## config.mk

```make
export PLATFORM = ihp-sg13g2
export DESIGN_NAME = cpu_ctrl_fsm
export DESIGN_NICKNAME = d
export VERILOG_FILES = /design/src/rtl/cpu_ctrl_fsm.sv
export SDC_FILE = /design/constraint.sdc
export NUM_CORES = 1
export LEC_CHECK = 0
export BUFFER_PORTS_ARGS = -buffer_cell sg13g2_buf_2
export CORE_MARGIN = 20
export CORE_UTILIZATION = 54
export CTS_BUF_LIST = sg13g2_buf_8 sg13g2_buf_16
export CTS_CLUSTER_DIAMETER = 100
export DETAILED_ROUTE_END_ITERATION = 10
export GPL_TIMING_DRIVEN = 0
export PLACE_DENSITY = 0.92
export SKIP_CTS_REPAIR_TIMING = 1
export SLEW_MARGIN = 20
export SYNTH_ARGS = -nofsm -noshare
export SYNTH_HDL_FRONTEND = slang
export SYNTH_SLANG_ARGS = --single-unit
```

## constraint.sdc

```tcl
create_clock -name clk -period 1.6 [get_ports clk]
set_clock_uncertainty 0.2 [all_clocks]
set_input_delay 0.32 -clock clk [delete_from_list [all_inputs] [get_ports clk]]
set_output_delay 0.32 -clock clk [all_outputs]
set_load 0.01 [all_outputs]
```

## src/rtl/cpu_ctrl_fsm.sv

```systemverilog
// Multi-cycle control FSM for cpu_top: fetch/decode/exec/mem/wb sequencing.
// In: clk, rst, start, opcode, alu_zero, mem_ack. Out: datapath enables/selects, halted/fault, state_o, instr_count.
module cpu_ctrl_fsm #(
  parameter int MEM_TIMEOUT = 16,
  parameter int CNT_W       = 16
) (
  input  logic             clk,
  input  logic             rst,
  input  logic             start,
  input  logic [3:0]       opcode,
  input  logic             alu_zero,
  input  logic             mem_ack,
  output logic             mem_req,
  output logic             mem_we,
  output logic             addr_sel,
  output logic             ir_we,
  output logic             pc_we,
  output logic [1:0]       pc_src,
  output logic [2:0]       alu_op,
  output logic             alu_src_imm,
  output logic             reg_we,
  output logic             wb_sel,
  output logic             halted,
  output logic             fault,
  output logic [2:0]       state_o,
  output logic [CNT_W-1:0] instr_count
);

  localparam int WD_W = $clog2(MEM_TIMEOUT);

  typedef enum logic [2:0] {
    S_IDLE   = 3'd0,
    S_FETCH  = 3'd1,
    S_DECODE = 3'd2,
    S_EXEC   = 3'd3,
    S_MEM    = 3'd4,
    S_WB     = 3'd5,
    S_HALT   = 3'd6,
    S_FAULT  = 3'd7
  } state_t;

  state_t          state;
  state_t          nxt;
  logic            retire;
  logic [WD_W-1:0] wd;
  logic            wait_cyc;
  logic            wd_expire;

  logic op_nop, op_add, op_sub, op_and, op_or;
  logic op_addi, op_ld, op_st, op_beq, op_jmp, op_hlt;
  logic op_alu, op_illegal;

  assign op_nop  = (opcode == 4'h0);
  assign op_add  = (opcode == 4'h1);
  assign op_sub  = (opcode == 4'h2);
  assign op_and  = (opcode == 4'h3);
  assign op_or   = (opcode == 4'h4);
  assign op_addi = (opcode == 4'h5);
  assign op_ld   = (opcode == 4'h6);
  assign op_st   = (opcode == 4'h7);
  assign op_beq  = (opcode == 4'h8);
  assign op_jmp  = (opcode == 4'h9);
  assign op_hlt  = (opcode == 4'hF);
  assign op_alu  = op_add | op_sub | op_and | op_or;
  assign op_illegal = (opcode >= 4'hA) && (opcode <= 4'hE);

  // Request is always up in FETCH/MEM, so a wait cycle is simply no ack there.
  assign wait_cyc  = ((state == S_FETCH) || (state == S_MEM)) && !mem_ack;
  // Expire on the MEM_TIMEOUT-th consecutive wait cycle; an ack then still wins.
  assign wd_expire = wait_cyc && (wd == WD_W'(MEM_TIMEOUT - 1));

  always_comb begin
    nxt    = state;
    retire = 1'b0;
    case (state)
      S_IDLE:   if (start) nxt = S_FETCH;
      S_FETCH: begin
        if (mem_ack)        nxt = S_DECODE;
        else if (wd_expire) nxt = S_FAULT;
      end
      S_DECODE: begin
        if (op_nop || op_jmp) begin
          nxt    = S_FETCH;
          retire = 1'b1;
        end else if (op_hlt) begin
          nxt    = S_HALT;
          retire = 1'b1;
        end else if (op_illegal) begin
          nxt = S_FAULT;
        end else begin
          nxt = S_EXEC;
        end
      end
      S_EXEC: begin
        if (op_beq) begin
          nxt    = S_FETCH;
          retire = 1'b1;
        end else if (op_ld || op_st) begin
          nxt = S_MEM;
        end else begin
          nxt = S_WB;
        end
      end
      S_MEM: begin
        if (mem_ack) begin
          if (op_st) begin
            nxt    = S_FETCH;
            retire = 1'b1;
          end else begin
            nxt = S_WB;
          end
        end else if (wd_expire) begin
          nxt = S_FAULT;
        end
      end
      S_WB: begin
        nxt    = S_FETCH;
        retire = 1'b1;
      end
      S_HALT:   nxt = S_HALT;
      S_FAULT:  nxt = S_FAULT;
      default:  nxt = S_FAULT;
    endcase
  end

  always_ff @(posedge clk or posedge rst) begin
    if (rst) begin
      state       <= S_IDLE;
      wd          <= '0;
      instr_count <= '0;
    end else begin
      state <= nxt;
      if (wait_cyc && !wd_expire) wd <= wd + 1'b1;
      else                        wd <= '0;
      if (retire) instr_count <= instr_count + 1'b1;
    end
  end

  always_comb begin
    mem_req     = 1'b0;
    mem_we      = 1'b0;
    addr_sel    = 1'b0;
    ir_we       = 1'b0;
    pc_we       = 1'b0;
    pc_src      = 2'd0;
    alu_op      = 3'b000;
    alu_src_imm = 1'b0;
    reg_we      = 1'b0;
    wb_sel      = 1'b0;
    halted      = 1'b0;
    fault       = 1'b0;
    case (state)
      S_FETCH: begin
        mem_req = 1'b1;
        if (mem_ack) begin
          ir_we = 1'b1;
          pc_we = 1'b1;
        end
      end
      S_DECODE: begin
        if (op_jmp) begin
          pc_we  = 1'b1;
          pc_src = 2'd2;
        end
      end
      S_EXEC: begin
        unique case (1'b1)
          op_sub, op_beq: alu_op = 3'b001;
          op_and:         alu_op = 3'b010;
          op_or:          alu_op = 3'b011;
          default:        alu_op = 3'b000;
        endcase
        if (op_addi || op_ld || op_st) alu_src_imm = 1'b1;
        if (op_beq && alu_zero) begin
          pc_we  = 1'b1;
          pc_src = 2'd1;
        end
      end
      S_MEM: begin
        mem_req  = 1'b1;
        addr_sel = 1'b1;
        mem_we   = op_st;
      end
      S_WB: begin
        reg_we = 1'b1;
        wb_sel = op_ld;
      end
      S_HALT:  halted = 1'b1;
      S_FAULT: fault  = 1'b1;
      default: ;
    endcase
  end

  assign state_o = state;

  logic unused_ok;
  assign unused_ok = op_alu;

endmodule

```

Word level (Yosys, flattened, before mapping)
Index checks and enable logic that the tools add are counted.

operators by class
  add/sub/neg operators = 2
  multiplexer cells = 37
  magnitude comparators = 2
  equality and inequality tests = 18
  reduce and logical (&&, ||, !) cells = 16

operator list
  cell                   number
  $mux 3                 9
  $pmux 3 s8             1
  $mux 1                 20
  $add 16x1->16 const B  1
  $eq 4x3->1 const B     4
  $eq 4x4->1 const B     4
  $eq 3x3->1 const B     4
  $eq 4x2->1 const B     2
  $eq 3x2->1 const B     2
  $pmux 2 s3             1
  $logic_and 1x1->1      5
  $logic_or 1x1->1       5
  $add 4x1->4 const B    1
  $ge 4x4->1 const B     1
  $le 4x4->1 const B     1
  $logic_not 4->1        1
  $mux 2                 2
  $mux 4                 1
  $pmux 1 s4             1
  $pmux 2 s2             1
  $reduce_or 2->1        2
  $eq 3x1->1 const B     1
  $logic_not 3->1        1
  $pmux 1 s3             1
  2 further kinds        3

storage, ports and cells
  output and inout bits = 34
  word-level logic and storage cells = 78
  input bits = 9
  bits in registers = 23

Logic depth before layout (Yosys ltp)
  depth in word-level cells = 7
  mapped depth = 9
  depth with buffers taken out = 6

Worst setup path after synthesis
No wires, ideal clock.

  kind = input to register
  from = input opcode[3]
  to = register instr_count[8]
  buffers on the path = 3
  stages on the path = 9
  required time = 1.276 ns
  data arrival time = 1.132 ns
  library setup time = 0.124 ns
  slack = 0.144 ns
  cells stage by stage = buf_16 -> nand3b_1 -> or2_1 -> nor2_2 -> or4_1 -> buf_8 -> buf_16 -> nand3_1 -> xnor2_1

on the way
  cells in the longest elaborated chain, start to end = 4
  elaborated cells between the ends (all ways) = 12
  those cells by class = eq/ne (4); mux (6); reduce/logical (2)

RTL lines
  element                                   line     text
  from (decl)                               10       input logic [3:0] opcode,
  $eq 4x3->1, or another cell as far along  60       assign op_st = (opcode == 4'h7);
  $mux 1, or another cell as far along      106      if (op_st) begin
  $mux 1 (on tied branches)                 105, 82
  $pmux 1 s4 *                              75       case (state)
  to (signal assigned)                      135      if (retire) instr_count <= instr_count + 1'b1;
  to (decl)                                 26       output logic [CNT_W-1:0] instr_count

Mark *: on every way between the ends. The rest lies on a longest branch, timed or not.
A chain may end at the register's enable or synchronous reset.

Worst setup path after layout
  from = input opcode[3]
  to = register instr_count[14]

Same word-level chain as after synthesis.

==> flow_summary.toml <==
[sta]
slew_headroom_pct = 90.0
rsz0062_at_grt = "true"
setup_viol = 4
maxSlewViolCount = 0
hold_viol_final = 0
fanout_violations = 0
tightestPinTransition_ps = 251
fin_crit_sh_pct = 102
hold_ws_ps = 94.3
worst_slack_ps = -30.4
max_freq_ghz = 0.613
layout_min_cycle_time_ps = 1630
setup_tns_ps = -81.6

[logic_synthesis]
avgSynthCellArea_sq_um = 16.8
ys_ff_latch = 23
ys.flop_type = "dfrbpq_1"
ys_types = 33
ys_warn_count = 1
syn-cell-area_sq_mm = 0.00264
synthTopCellsByArea = "dfrbpq_1, xnor2_1, buf_8"
yosysTopAreaCell = "dfrbpq_1"
syn_inst = 157
synth_top_area_share_pct = 42.6
synth_fp_nets = 166
ys_seq_area_share_pct = 42.6

[placed_design]
routabilityCongestion = 0.497
hpwlAfterDp_mm = 4.41
port_buffers = 37
placed_area_sq_mm = 0.00307

[cells_and_area]
final_cell_area_sq_mm = 0.00362
area_delta_synth_final_pct = 36.9
layout_common_cells = "buf_2, buf_1, dfrbpq_1"
layout.nets = 245
final_common_cell = "buf_2"
fillers = 143
drive_gt1_share_pct = 32.3
diodes = 0
postLayoutCoreUtil_pct = 80.9

[route]
vias = 1503
drt_first_pass_iters = 4
drc_errors = 0
metal4WireLength_microns = 427
totalWireLength_mm = 6.96
vias_per_cell = 6.40
wl_per_cell_microns = 29.6
metal3WireLength_mm = 2.51
wl_metal2_mm = 4.02
drt_iter0_markers = 129
ant_nets = 0

[clock_network]
cts_tree = "built"
cts_buffers = 5
clock_latency_ps = 140
cts_root_buffer = "buf_8"
clk_pin_slew_ps = 30
clock-sinks = 23
ctsHtreeMaxLevel = 2
cts_buffer_depth = 2

[worst_setup_path]
worstPathArrival_ps = 1450
end_kind = "register"
startpoint_type = "input pin"
cp-startpoint = "opcode[3]"
worstPathRequired_ps = 1420
path_cells = "buf_16 > buf_8 > nand3b_1 > or2_1 > nor2_2 > or4_1 > buf_8 > buf_1 > nand4_1 > xnor2_1"
cp_common_cell = "buf_8"
path_max_fanout = 8
regToRegStartpoint = "state_o[2]"
slowest_stage = "nand4_1"
max_stage_delay_ps = 180
critPathKind = "input pin to register"

[floorplan]
core.rowCount = 17
die_width_microns = 110
core-area_sq_mm = 0.00447
nWellTaps = 0
start_util_pct = 59.1
die_h_microns = 110
die-area_sq_mm = 0.0121
io-pin-count = 43

[run_status]
status = "finished with violations"
violations = "negative setup slack"

[flow_run]
max_cap_viol_count = 0

[global_routing]
grt_overflow_total = 0
antenna_found_initial = 0
grt_max_degree = 9
grt_pass1_vias = 1316
grt_pass1_wl_mm = 8.99
grtUsageTotal_pct = 6.71

[worst_hold_path]
hp-start = "instr_count[15]"
hold_class = "register to register"

[power_and_ir_drop]
ir_drop_mv = 6.05
p_leak_nw = 95.5
power.density_mw_per_mm2 = 678
==> sequential cells by signal (all words and copies together), names as in the netlist <==
register,flops
instr_count,16
wd,4
state_o,3
==> Yosys cell counts, types with 2 or more instances <==
library cell   n
dfrbpq_1      23
xnor2_1       19
and2_1        10
nand2_1       10
nor3_1        10
nand4_1        8
nor2_1         8
o21ai_1        8
inv_1          6
nand2b_1       6
buf_8          5
nand3_1        5
a21oi_1        3
a22oi_1        3
and3_1         3
and4_1         3
nand3b_1       3
nor2b_1        3
xor2_1         3
and2_2         2
buf_1          2
buf_16         2
nor2_2         2
==> report_power, final <==
part / switching [mW] / internal (mW)
Clock: 0.138 / 0.232
Combinational: 0.470 / 0.551
Sequential: 0.0949 / 0.966
==> per-stage QoR <==
stage | power, mW | std cells | worst slack [ps]
floorplan | 1.55 | 157 | 144
global placement | 1.77 | 194 | 58.4
CTS | 2.21 | 212 | -330
global route | 2.56 | 235 | -78.2
detailed placement | 1.83 | 206 | -384
finish | 2.45 | 235 | -30.4
==> cell type report <==
type	instances	area, sq um	area share, %
Buffer	10	276	7.62
Clock buffer	5	118	3.26
Clock inverter	1	5.44	0.150
Inverter	6	32.7	0.903
Multi-Input combinational cell	117	1290	35.6
Sequential cell	23	1130	31.2
Tie cell	1	7.26	0.201
Timing Repair Buffer	72	762	21.1
==> worst max-delay path, delay by kind of cell <==
family | cells | cell delay [ps]
buffers and inverters | 4 | 320
and+or+nand+nor | 5 | 650
xor gates and xnor gates | 1 | 140
==> kinds of logic after synthesis <==
family	share of synthesized area (%)
AND/OR/NAND/NOR	29.0
other	0.275
buffers and inverters	10.0
flip-flops	42.6
XOR/XNOR	12.1
AO/OA/AOI/OAI	6.04
==> metal layers <==
metal   vias up  GRT usage, %  share of wire (%)
Metal1      708             -                  -
Metal2      717          19.6                 58
Metal3       78          8.71                 36
Metal4        0             0                6.1
Metal5        -             0                  0
==> path summary, 6_finish.rpt <==
path | end | slack, ps | cells past startpoint
min in group asynchronous | instr_count[3] | 310 | 3
max | instr_count[14] | -30 | 10
max reg2reg | instr_count[14] | -20 | 9
max in group asynchronous | wd[1] | 590 | 4
min | instr_count[15] | 90 | 1
min reg2reg | instr_count[15] | 90 | 1
No activity file was read; power rests on OpenSTA's default activity.
